`config.mk`:
```
export PLATFORM = ihp-sg13g2
export DESIGN_NAME = pc_next_sel
export DESIGN_NICKNAME = d
export VERILOG_FILES = /design/src/rtl/pc_mux_pkg.sv /design/src/rtl/pc_target_calc.sv /design/src/rtl/pc_next_sel.sv
export SDC_FILE = /design/constraint.sdc
export NUM_CORES = 1
export LEC_CHECK = 0
export BUFFER_PORTS_ARGS = -buffer_cell sg13g2_buf_2
export CAP_MARGIN = 20
export CELL_PAD_IN_SITES_DETAIL_PLACEMENT = 0
export CELL_PAD_IN_SITES_GLOBAL_PLACEMENT = 1
export CORE_ASPECT_RATIO = 0.7
export CORE_MARGIN = 20
export CORE_UTILIZATION = 37
export CTS_BUF_LIST = sg13g2_buf_16
export CTS_CLUSTER_DIAMETER = 150
export CTS_CLUSTER_SIZE = 7
export DETAILED_ROUTE_END_ITERATION = 8
export PLACE_DENSITY = 0.86
export RECOVER_POWER = 100
export SYNTH_ARGS = -nofsm -noshare
export SYNTH_HDL_FRONTEND = slang
export SYNTH_SLANG_ARGS = --single-unit
```
`constraint.sdc`:
```
create_clock -name clk -period 1.9 [get_ports clk]
set_input_delay 0.19 -clock clk [delete_from_list [all_inputs] [get_ports clk]]
set_output_delay 0.19 -clock clk [all_outputs]
set_load 0.02 [all_outputs]
```
`src/rtl/pc_mux_pkg.sv`:
```
// Shared definitions for the fetch-path PC select logic.
package pc_mux_pkg;

   localparam int PC_SEL_WIDTH = 2;

   typedef enum logic [PC_SEL_WIDTH-1:0] {
      PC_SEL_NONE = 2'd0,
      PC_SEL_ADD4 = 2'd1,
      PC_SEL_JAL  = 2'd2,
      PC_SEL_JALR = 2'd3
   } pc_sel_t;

endpackage

```
`src/rtl/pc_target_calc.sv`:
```
// Parallel next-PC candidate adders: sequential, PC-relative and register-based targets.
module pc_target_calc #(
   parameter int XLEN = 32
) (
   input  logic [XLEN-1:0] pc,
   input  logic [XLEN-1:0] rs1,
   input  logic [XLEN-1:0] imm,
   output logic [XLEN-1:0] pc_plus4,
   output logic [XLEN-1:0] pc_plus_imm,
   output logic [XLEN-1:0] jalr_target
);

   logic [XLEN-1:0] rs1_plus_imm_s;

   // All sums wrap modulo 2^XLEN; JALR drops bit 0 of its sum.
   assign pc_plus4       = pc + {{(XLEN-3){1'b0}}, 3'd4};
   assign pc_plus_imm    = pc + imm;
   assign rs1_plus_imm_s = rs1 + imm;
   assign jalr_target    = rs1_plus_imm_s & {{(XLEN-1){1'b1}}, 1'b0};

endmodule

```
`src/rtl/pc_next_sel.sv`:
```
// Fetch PC register with next-PC selection; stall has priority over every select code.
module pc_next_sel
   import pc_mux_pkg::*;
#(
   parameter int              XLEN     = 32,
   parameter logic [XLEN-1:0] RESET_PC = 32'h0000_0000
) (
   input  logic                    clk,
   input  logic                    rst_n,
   input  logic [PC_SEL_WIDTH-1:0] pc_sel,
   input  logic                    taken,
   input  logic                    stall,
   input  logic [XLEN-1:0]         rs1,
   input  logic [XLEN-1:0]         imm,
   output logic [XLEN-1:0]         pc,
   output logic [XLEN-1:0]         next_pc,
   output logic                    redirect,
   output logic                    misaligned
);

   logic [XLEN-1:0] pc_r;
   logic [XLEN-1:0] next_pc_s;
   logic            redirect_s;
   logic [XLEN-1:0] pc_plus4_s;
   logic [XLEN-1:0] pc_plus_imm_s;
   logic [XLEN-1:0] jalr_target_s;
   pc_sel_t         sel_s;

   assign sel_s = pc_sel_t'(pc_sel);

   pc_target_calc #(.XLEN(XLEN)) u_target_calc (
      .pc          (pc_r),
      .rs1         (rs1),
      .imm         (imm),
      .pc_plus4    (pc_plus4_s),
      .pc_plus_imm (pc_plus_imm_s),
      .jalr_target (jalr_target_s)
   );

   // Next-PC mux and redirect flag, stall first.
   always_comb begin
      next_pc_s  = pc_r;
      redirect_s = 1'b0;
      if (stall) begin
         next_pc_s  = pc_r;
         redirect_s = 1'b0;
      end else begin
         case (sel_s)
            PC_SEL_NONE: begin
               next_pc_s  = pc_r;
               redirect_s = 1'b0;
            end
            PC_SEL_ADD4: begin
               next_pc_s  = pc_plus4_s;
               redirect_s = 1'b0;
            end
            PC_SEL_JAL: begin
               if (taken) begin
                  next_pc_s  = pc_plus_imm_s;
                  redirect_s = 1'b1;
               end else begin
                  next_pc_s  = pc_plus4_s;
                  redirect_s = 1'b0;
               end
            end
            PC_SEL_JALR: begin
               next_pc_s  = jalr_target_s;
               redirect_s = 1'b1;
            end
            default: begin
               next_pc_s  = pc_r;
               redirect_s = 1'b0;
            end
         endcase
      end
   end

   // Architectural PC register; a misaligned target is still loaded, trapping happens downstream.
   always_ff @(posedge clk or negedge rst_n) begin
      if (!rst_n) begin
         pc_r <= RESET_PC;
      end else begin
         pc_r <= next_pc_s;
      end
   end

   assign pc         = pc_r;
   assign next_pc    = next_pc_s;
   assign redirect   = redirect_s;
   assign misaligned = redirect_s & (next_pc_s[1] | next_pc_s[0]);

endmodule

```
# Word level (Yosys, flattened, before mapping)
# Cells that the tools add are included.
# W data, S select, Z words.
dict set report op_classes {
  mux 6
  n_eq_ne 3
  reduce_logical 2
  bitwise_logic 2
  n_addsub 3
}
# operator count
set ops {}
lappend ops {{$pmux W32 S4} 1}
lappend ops {{$add A32 B32 Y32} 2}
lappend ops {{$mux W32} 2}
lappend ops {{$add A32 B3 Y32 const B} 1}
lappend ops {{$eq A2 B2 Y1 const B} 2}
lappend ops {{$pmux W1 S3} 1}
lappend ops {{$eq A2 B1 Y1 const B} 1}
lappend ops {{$logic_not A2 Y1} 1}
lappend ops {{$mux W1} 2}
lappend ops {{$reduce_or A2 Y1} 1}
lappend ops {{$and A1 B1 Y1} 1}
lappend ops {{$or A1 B1 Y1} 1}
dict set report totals {
  out_inout_bits 66
  regBits 32
  input_bits 70
}

# Depth between registers and ports, before layout
# Gate-level depths: netlist of run 1.
dict set report depth {
  word_depth 6
  mapped_depth 16
  mapped_depth_nobuf 12
}

# Modules after synthesis
# From an unflattened synthesis of run 1, not the netlist that was laid out.
dict set report unflattened {
  cells_unflattened 887
  hier_area_um2 11002.7
}
# mod instances seq_area_each_um2 cells_per_inst area_per_inst_um2
set by_module_without_submodules {}
lappend by_module_without_submodules {pc_target_calc 1 0.0 664 7052.2}
lappend by_module_without_submodules {pc_next_sel 1 1567.6 223 3950.6}

# Worst setup path after synthesis of run 1
# Ideal clock, no wire load.
dict set report synth_path {
  path_kind {register to output}
  from {register pc_r[2] (netlist: pc[2])}
  to {output next_pc[31]}
  n_path_buf 3
  path_slack_ns -0.357
  stages_incl_launch_ff 16
  arrival_ns 2.067
  cell_sequence {dfrbpq_1 -> buf_4 -> and3_1 -> buf_2 -> and4_1 -> buf_2 -> nand4_1 -> nor4_2 -> nand4_1 -> xnor2_1 -> a21oi_1 -> nor4_1 -> nand2b_1 -> a221oi_1 -> nor4_2 -> o21ai_1}
}
dict set report synth_between {
  elab_chain_cells 4
}
# element line_no
set synth_lines {}
lappend synth_lines {{start: declaration} pc_next_sel.sv:21} ;# logic [XLEN-1:0] pc_r;
lappend synth_lines {{start signal: assignment} pc_next_sel.sv:83} ;# pc_r <= next_pc_s;
lappend synth_lines {{$add A32 B3 Y32 or $add A32 B32 Y32 (tied branches)} {pc_target_calc.sv:16, pc_target_calc.sv:17}}
lappend synth_lines {{$mux W32} pc_next_sel.sv:58} ;# if (taken) begin
lappend synth_lines {{$pmux W32 S4 (*)} pc_next_sel.sv:48} ;# case (sel_s)
lappend synth_lines {{$mux W32 (*)} pc_next_sel.sv:44} ;# if (stall) begin
lappend synth_lines {{end: declaration} pc_next_sel.sv:16} ;# output logic [XLEN-1:0] next_pc,
# Every way passes the cells marked *; elsewhere a longest branch is shown, timed or not.

# Worst setup path in the final report of run 1
dict set report layout_path {
  from {register pc_r[14] (netlist: pc[14])}
  to {output next_pc[31]}
}
# Same word-level chain as after synthesis.

==> flow_metrics.tcl, run 1 <==
set metrics [dict create \
    synthToLayoutAreaGrowth_pct 39.3 \
    synth_fp_nets 1088 \
    p_seq_share_pct 22.7 \
    core-area_sq_um 30100 \
    cts_htree_levels 3 \
    synthTopCellsByCount "124 x o21ai_1, 91 x nand2_1, 90 x nor2_1" \
    slew_headroom_pct 80.9 \
    place_area_sq_um 14400 \
    hold_viol_final 0 \
    dieArea_sq_um 46600 \
    period_minus_slack_ns 2.58 \
    fin_hold_ws_ns 0.324 \
    swShare_pct 42.0 \
    crit_type "register to output pin" \
    power.density_nw_per_um2 375 \
    nWellTaps 0 \
    timing.final.crit_share_pct 136 \
    drt-total-wl_mm 37.4 \
    dpl.hpwl_mm 30.6 \
    io_pins 136 \
    maxSlewViolCount 0 \
    die_w_microns 250 \
    required_ns 1.71 \
    cellLeakagePower_nw 955 \
    clock_latency_ns 0.16 \
    drive_above_1_share_pct 17.1 \
    yosysUniqueCellTypes 36 \
    grt_pass1_vias 8724 \
    dr.pass1.iters 4 \
    cp_data_arrival_time_ns 2.39 \
    hold_path.class "input port to register" \
    skew_ns 0.00285 \
    grt_antenna_before_repair 0 \
    start_util_pct 37.9 \
    synthCells 1018 \
    io_buffers 135 \
    grt_overflow 0 \
    cts_buffers 9 \
    die_h_microns 187 \
    p_int_mw 3.45 \
    fmax_mhz 388 \
    synth_ff_type "dfrbpq_1" \
    root_buffer "buf_16" \
    vias 8818 \
    yosys.area.top_type "dfrbpq_1" \
    ys_warn_count 1 \
    synth.avg_cell_area_sq_um 11.2 \
    synthTopCellsByArea "dfrbpq_1 14%, o21ai_1 9.9%, xnor2_1 7.8%, a21oi_1 6.4%, nand2_1 5.8%" \
    yosysMostFrequentCell "o21ai_1" \
    ant_nets 0 \
    cts_tree "built" \
    via_per_inst 5.92 \
    p_sw_mw 2.49 \
    utilization_pct 52.8 \
    ir_drop_mv 13.3 \
    synth-seq-area-share_pct 13.8 \
    rows 38 \
    gp_congestion 0.537 \
    whs_path_depth 3 \
    synth_top_area_share_pct 13.8 \
    grt_pass1_wl_mm 56.5 \
    rsz0062_at_grt "true" \
    worst-path-max-fanout 5 \
    synth-seq-cells 32 \
    worstRegToRegCells 18 \
    drc 0 \
    wire_per_inst_microns 25.1 \
    netlist_area_sq_um 11400 \
    largest_reg_flops 32 \
    layout.nets 1557 \
    outcome "complete, but fails checks" \
    p_clk_share_pct 16.6 \
    combPwrFrac_pct 60.6 \
    end_kind "output pin" \
    worstMarginPinSlew_ns 0.478 \
    violations "setup timing" \
    fin_ws_ns -0.675 \
    start_kind "register" \
    grt_max_degree 9 \
    clock_sinks 32 \
    dpl_worst_slack_ns -0.607 \
    maxCapViolCount 0 \
    cts.path.max_buffers 2 \
    finalSetupViolCount 53 \
    drt-initial-drc-count 493 \
    grt_util_all_layers_pct 10.4 \
    drv_fanout 0 \
    clk_pin_slew_ns 0.02 \
    fin_area_sq_um 15900 \
    antennaDiodeCount 0 \
]
==> cell families after synthesis <==
| logic type | count (synthesis) | share of synthesized area (%) |
|---|---|---|
| buffers and inverters | 154 | 12.0 |
| AOI/OAI and AO/OA | 319 | 29.0 |
| muxes | 4 | 0.638 |
| and+or+nand+nor | 411 | 32.0 |
| DFF | 32 | 13.8 |
| xor gates and xnor gates | 98 | 12.5 |
==> power by group through the flow <==
stage               registers, mW  clock network (mW)  logic [mW]
global route                 1.37                1.03        3.91
CTS                          1.35               0.995        3.44
global placement             1.36                   0        3.11
finish                       1.35               0.989        3.60
floorplan                    1.42                   0        2.04
detailed placement           1.36                   0        3.18
==> critical path: stages, from the launching register on <==
cell and delay [ns]:
dfrbpq_2 0.20, a22oi_1 0.11, nand4_1 0.16, a221oi_1 0.21, buf_1 0.14, buf_1 0.08
nand2_2 0.05, o21ai_1 0.19, a221oi_1 0.19, o21ai_1 0.10, a22oi_1 0.15, a21o_2 0.19
and3_1 0.09, nor4_2 0.14, o21ai_1 0.11, buf_2 0.13
==> layout make-up <==
class	instances	area, sq um
Inverter	50	272
Multi-Input combinational cell	832	8740
Clock inverter	5	27.2
Timing Repair Buffer	562	4810
Sequential cell	32	1600
Fill cell	1934	14200
Clock buffer	9	408
==> placed cells by master, fill, tap and decap left out, types with 12 or more instances in the layout <==
master      n
a21o_1     31
a21oi_1    62
a21oi_2    21
a221oi_1   36
a22oi_1    42
and2_1     24
buf_1     402
buf_16     16
buf_2     138
buf_8      12
dfrbpq_1   15
dfrbpq_2   17
inv_1      55
nand2_1    82
nand2_2    13
nand2b_1   24
nand3_1    41
nand4_1    18
nor2_1     83
nor3_1     28
o21ai_1   124
or2_1      24
xnor2_1    61
xor2_1     37
==> path summary, 6_finish.rpt <==
kind | from | endpoint | slack [ns]
max | pc[14] | next_pc[31] | -0.68
min | pc_sel[1] | pc[2] | 0.32
max reg2reg | pc[9] | pc[29] | -0.59
min reg2reg | pc[19] | pc[19] | 0.44
max in group asynchronous | rst_n | pc[21] | 0.92
min in group asynchronous | rst_n | pc[1] | 0.41
==> what timing repair did <==
item,in CTS,in global routing
cloned,0,0
gates resized for setup,51,38
setup endpoints to repair,51,55
setup buffers,106,26
pin swaps,85,73
hold buffers,0,0
==> routing by layer <==
layer | wire length [microns] | share of wire (%) | track usage (%)
Metal4 | 1480 | 4.0 | 0.145
Metal5 | 56 | 0.15 | 0
Metal2 | 17600 | 47 | 23.6
Metal3 | 18200 | 49 | 18.5
==> metrics by stage <==
step | power, mW | TNS (ns) | instances
after floorplan | 3.45 | -3.33 | 1018
after global placement | 4.47 | -15.13 | 1410
after detailed placement | 4.55 | -17.98 | 1410
after CTS | 5.79 | -18.39 | 1480
after global routing | 6.31 | -28.40 | 1490
final | 5.94 | -20.77 | 1490
Note: power is estimated with default switching activity, not from simulation.
==> inputs of run 2 (changes only) <==
--- a/config.mk
+++ b/config.mk
@@ -5,6 +5,7 @@
 export SDC_FILE = /design/constraint.sdc
 export NUM_CORES = 1
 export LEC_CHECK = 0
+export ABC_AREA = 1
 export BUFFER_PORTS_ARGS = -buffer_cell sg13g2_buf_2
 export CAP_MARGIN = 20
 export CELL_PAD_IN_SITES_DETAIL_PLACEMENT = 0
@@ -16,7 +17,7 @@
 export CTS_CLUSTER_DIAMETER = 150
 export CTS_CLUSTER_SIZE = 7
 export DETAILED_ROUTE_END_ITERATION = 8
-export PLACE_DENSITY = 0.86
+export PLACE_DENSITY = 0.89
 export RECOVER_POWER = 100
 export SYNTH_ARGS = -nofsm -noshare
 export SYNTH_HDL_FRONTEND = slang
==> constraint.sdc (replaced) <==
create_clock -name clk -period 3.3 [get_ports clk]
set_input_delay 0.33 -clock clk [delete_from_list [all_inputs] [get_ports clk]]
set_output_delay 0.33 -clock clk [all_outputs]
set_load 0.02 [all_outputs]
==> flow_metrics.tcl, run 2 <==
set metrics [dict create \
    drt-total-wl_mm 27.9 \
    grt_util_all_layers_pct 10.0 \
    start_kind "input port" \
    skew_ns 0.00233 \
    synth.avg_cell_area_sq_um 9.41 \
    synthCells 955 \
    rows 33 \
    synth_fp_nets 1025 \
    cts_tree "built" \
    finalSetupViolCount 17 \
    required_ns 2.97 \
    ant_nets 0 \
    synth_top_area_share_pct 23.7 \
    layout.nets 1430 \
    dpl_worst_slack_ns -0.576 \
    drc 0 \
    cellLeakagePower_nw 699 \
    largest_reg_flops 32 \
    hold_viol_final 0 \
    path_depth 39 \
    io_buffers 135 \
    worstMarginPinSlew_ns 0.349 \
    core-area_sq_um 23200 \
    critPathSlowestCell "nand3_1" \
    start_util_pct 38.8 \
    grt_pass1_vias 7487 \
    clk_pin_slew_ns 0.02 \
    worst-path-max-fanout 2 \
    end_kind "output pin" \
    synth-seq-cells 32 \
    yosys.area.top_type "nand2_1" \
    power.density_nw_per_um2 186 \
    ys_warn_count 1 \
    netlist_area_sq_um 8990 \
    final_common_cell "buf_1" \
    rrSetupSlack_ns 0 \
    grt_max_degree 9 \
    synthToLayoutAreaGrowth_pct 41.2 \
    timing.rr.end "pc[31]" \
    rsz0062_at_grt "true" \
    synthTopCellsByCount "294 x nand2_1, 185 x inv_1, 103 x nand3_1" \
    drive_above_1_share_pct 17.9 \
    maxCapViolCount 0 \
    io_pins 136 \
    slew_headroom_pct 86.1 \
    most-common-layout-cells "291 x buf_1, 278 x nand2_1, 187 x inv_1, 110 x buf_2, 103 x nand3_1" \
    cts_buffers 9 \
    dr.pass1.iters 5 \
    ir_drop_mv 4.74 \
    utilization_pct 54.8 \
    grt_overflow 0 \
    multi_input_area_sq_um 6150 \
    synthTopCellsByArea "nand2_1 24%, dfrbpq_1 17%, inv_1 11%, nand3_1 10%, a21oi_1 6.7%" \
    grt_antenna_before_repair 0 \
    r2r_start "pc[1]" \
    dpl.hpwl_mm 22.3 \
    seq_area_sq_um 1570 \
    slowest_delay_ns 0.14 \
    crit_type "input port to output pin" \
    fillers 1527 \
    cp_data_arrival_time_ns 3.76 \
    nWellTaps 0 \
    fin_hold_ws_ns 0.391 \
    gp_congestion 0.546 \
    dieArea_sq_um 38600 \
    outcome "complete, but fails checks" \
    timing.final.crit_share_pct 124 \
    die_h_microns 170 \
    path_delay_family "simple AND/OR/NAND/NOR gates" \
    violations "setup timing" \
    wire_per_inst_microns 20.4 \
    yosysMostFrequentCell "nand2_1" \
    cts_htree_levels 3 \
    maxSlewViolCount 0 \
    hold_path.class "input port to async pin" \
    period_minus_slack_ns 4.09 \
    cts.path.max_buffers 2 \
    fmax_mhz 244 \
    yosysUniqueCellTypes 29 \
    cts_hold_buf 0 \
    grt_pass1_wl_mm 45.4 \
    via_per_inst 5.12 \
    vias 6987 \
    synth-seq-area-share_pct 17.4 \
    clock_latency_ns 0.16 \
    drt-initial-drc-count 329 \
    fin_ws_ns -0.790 \
    cp.buffers_inverters 5 \
    clock_sinks 32 \
    drv_fanout 0 \
    antennaDiodeCount 0 \
    worstRegToRegCells 40 \
    synth_ff_type "dfrbpq_1" \
    root_buffer "buf_16" \
    die_w_microns 226 \
    cp_common_cell "nand3_1" \
]
-- run 2: kinds of logic after synthesis --
family                    synth area share, %
xor gates and xnor gates                 1.61
and+or+nand+nor                          52.5
buffers and inverters                    15.0
DFF                                      17.4
AOI/OAI and AO/OA                        13.4
-- run 2: area by class of cell --
| class | instances | area share (%) |
|---|---|---|
| clock buffer | 9 | 3.22 |
| inverter | 213 | 9.69 |
| clock inverter | 7 | 0.300 |
| multi-input combinational | 696 | 48.5 |
| timing repair buffer | 408 | 25.9 |
| sequential | 32 | 12.4 |
-- run 2: repair_timing --
item / in CTS / in global routing
resized for setup: 7 / 42
setup buffers: 154 / 61
pin swaps: 7 / 31
setup endpoints to repair: 12 / 31
endpoints found under the hold margin: 0 / 0
-- run 2: worst max-delay path by stage --
stage                      start  slack (ns)          end
after floorplan            pc[4]       0.003  next_pc[31]
final                     imm[0]       -0.79  next_pc[29]
after CTS                 imm[0]       -0.50  next_pc[30]
after global placement    imm[1]       -0.45  next_pc[31]
after global routing      imm[0]       -1.15  next_pc[29]
after detailed placement  imm[1]       -0.58  next_pc[31]
-- run 2: power by group --
| part | switching (mW) | internal (mW) | total, mW |
|---|---|---|---|
| Sequential | 0.0425 | 0.631 | 0.673 |
| Combinational | 0.657 | 0.451 | 1.11 |
| Clock | 0.179 | 0.402 | 0.582 |
| Total | 0.878 | 1.48 | 2.36 |
-- run 2: stage by stage --
stage	setup TNS (ns)	power, mW	instance area [sq um]	instances
after detailed placement	-3.99	1.69	11400	1263
after global placement	-2.76	1.66	11400	1263
after CTS	-5.93	2.39	13000	1433
after floorplan	0	1.28	9000	955
final	-5.38	2.36	12700	1365
after global routing	-12.55	2.54	12700	1365
-- run 2: per-layer routing --
layer	wire length, microns	track usage [%]	up-vias
Metal2	13400	22.7	3050
Metal3	13600	17.7	154
Metal4	846	0.267	5
Metal5	48	0	-
Metal1	-	-	3778
==> inputs of run 3 (changes only) <==
--- a/config.mk
+++ b/config.mk
@@ -10,7 +10,7 @@
 export CAP_MARGIN = 20
 export CELL_PAD_IN_SITES_DETAIL_PLACEMENT = 0
 export CELL_PAD_IN_SITES_GLOBAL_PLACEMENT = 1
-export CORE_ASPECT_RATIO = 0.7
+export CORE_ASPECT_RATIO = 2
 export CORE_MARGIN = 20
 export CORE_UTILIZATION = 37
 export CTS_BUF_LIST = sg13g2_buf_16
==> flow_metrics.tcl, run 3 (synthesis gave the netlist of run 2 again) <==
set metrics [dict create \
    most-common-layout-cells "307 x buf_1, 276 x nand2_1, 185 x inv_1, 116 x buf_2, 103 x nand3_1" \
    fin_ws_ns -0.734 \
    dr.pass1.iters 5 \
    grt_overflow 0 \
    place_area_sq_um 11300 \
    outcome "complete, but fails checks" \
    largest_reg_flops 32 \
    min_from "pc[31]" \
    violations "setup timing" \
    finalSetupViolCount 18 \
    fin_hold_ws_ns 0.394 \
    timing.rr.end "pc[29]" \
    hold_path.class "register to register" \
    dieArea_sq_um 39100 \
    hold_viol_final 0 \
    crit_type "input port to output pin" \
    via_per_inst 5.35 \
    cts_tree "built" \
    root_buffer "buf_16" \
    clock_sinks 32 \
    maxCapViolCount 0 \
    vias 7437 \
    start_kind "input port" \
    nWellTaps 0 \
    dpl.hpwl_mm 22.3 \
    wire_per_inst_microns 20.8 \
    grt_antenna_before_repair 0 \
    globalRoutemetal3Util_pct 13.2 \
    grt_busiest_layer "Metal2" \
    finalPower_mw 2.39 \
    clock_latency_ns 0.16 \
    gp_congestion 0.529 \
    cp.buffers_inverters 6 \
    crit_path_end "next_pc[30]" \
    cts_buffers 9 \
    rsz0062_at_grt "true" \
    drc 0 \
    worst-path-max-fanout 3 \
    dpl_worst_slack_ns -0.631 \
    drt-total-wl_mm 29.0 \
    io_pins 136 \
    critPathSlowestCell "nand3_1" \
    grt_use_metal2_pct 27.6 \
    drive_above_1_share_pct 18.6 \
    clk_pin_slew_ns 0.02 \
    final_common_cell "buf_1" \
    period_minus_slack_ns 4.03 \
    required_ns 2.97 \
    grt_max_degree 9 \
    grt_util_all_layers_pct 10.3 \
    ant_nets 0 \
    skew_ns 0.00231 \
    cp_data_arrival_time_ns 3.70 \
    io_buffers 135 \
    slew_headroom_pct 82.0 \
    start_util_pct 38.0 \
    rrSetupSlack_ns -0.43 \
    power.density_nw_per_um2 184 \
    rows 57 \
    die_h_microns 260 \
    timing.final.crit_share_pct 122 \
    r2r_start "pc[0]" \
    drt-initial-drc-count 461 \
    die_w_microns 150 \
    path_depth 43 \
    end_kind "output pin" \
    cts_htree_levels 3 \
    whs_path_depth 2 \
    worstRegToRegCells 43 \
    cts.path.max_buffers 2 \
    drv_fanout 0 \
    grt_pass1_wl_mm 45.4 \
    slowest_delay_ns 0.15 \
    synthToLayoutAreaGrowth_pct 44.3 \
    crit_start "imm[0]" \
    fmax_mhz 248 \
    cp_common_cell "nand2_2" \
    core-area_sq_um 23700 \
    fin_area_sq_um 13000 \
    cellLeakagePower_nw 721 \
    antennaDiodeCount 0 \
    maxSlewViolCount 0 \
    grt_use_metal4_pct 1.94 \
    layout.nets 1454 \
    path_delay_family "simple AND/OR/NAND/NOR gates" \
    grt_pass1_vias 7098 \
    worstMarginPinSlew_ns 0.451 \
    ir_drop_mv 3.59 \
]
[run 3: tightest hold or removal path, cell delays in order (launching register included)]
cell	delay [ns]
dfrbpq_1	0.21
nand2_1	0.07
nand2_2	0.07
[run 3: stage by stage]
step / util [%] / std cells / setup TNS (ns)
floorplan: - / 955 / 0
global placement: 47.8 / 1244 / -3.64
detailed placement: 47.8 / 1244 / -4.53
CTS: 54.7 / 1420 / -6.51
global route: 54.8 / 1389 / -12.73
finish: 54.8 / 1389 / -6.44
[run 3: area by class of cell]
| type | count | area [sq um] |
|---|---|---|
| timing repair buffer | 432 | 3550 |
| clock inverter | 7 | 38.1 |
| multi-input combinational | 696 | 6170 |
| fill | 1551 | 10700 |
| inverter | 213 | 1240 |
| sequential | 32 | 1570 |
| clock buffer | 9 | 408 |
[run 3: report_power, final]
| group | total (mW) | switching (mW) | internal (mW) |
|---|---|---|---|
| Sequential | 0.678 | 0.0465 | 0.631 |
| Combinational | 1.14 | 0.668 | 0.472 |
| Clock | 0.572 | 0.169 | 0.402 |
| Total | 2.39 | 0.883 | 1.51 |
[run 3: per-layer routing]
metal / part of all wire (%) / wire length, microns / vias to the layer above
Metal5: 0.0069 / 2 / -
Metal4: 9.2 / 2670 / 2
Metal3: 37 / 10800 / 357
Metal2: 54 / 15500 / 3241
Metal1: - / - / 3837
[run 3: worst min-delay path by stage]
| stage | to | slack (ns) |
|---|---|---|
| 2_1_floorplan | pc[0] | 0.43 |
| 3_5_place_dp | pc[31] | 0.37 |
| 4_1_cts | pc[31] | 0.37 |
| 5_1_grt | pc[9] | 0.40 |
| 3_3_place_gp | pc[31] | 0.37 |
| 6_report | pc[31] | 0.39 |
[run 3: timing repair]
item | in CTS | in global routing
pin swaps | 9 | 33
hold buffers | 0 | 0
gates resized for setup | 8 | 47
setup endpoints to repair | 13 | 28
setup buffers | 160 | 44
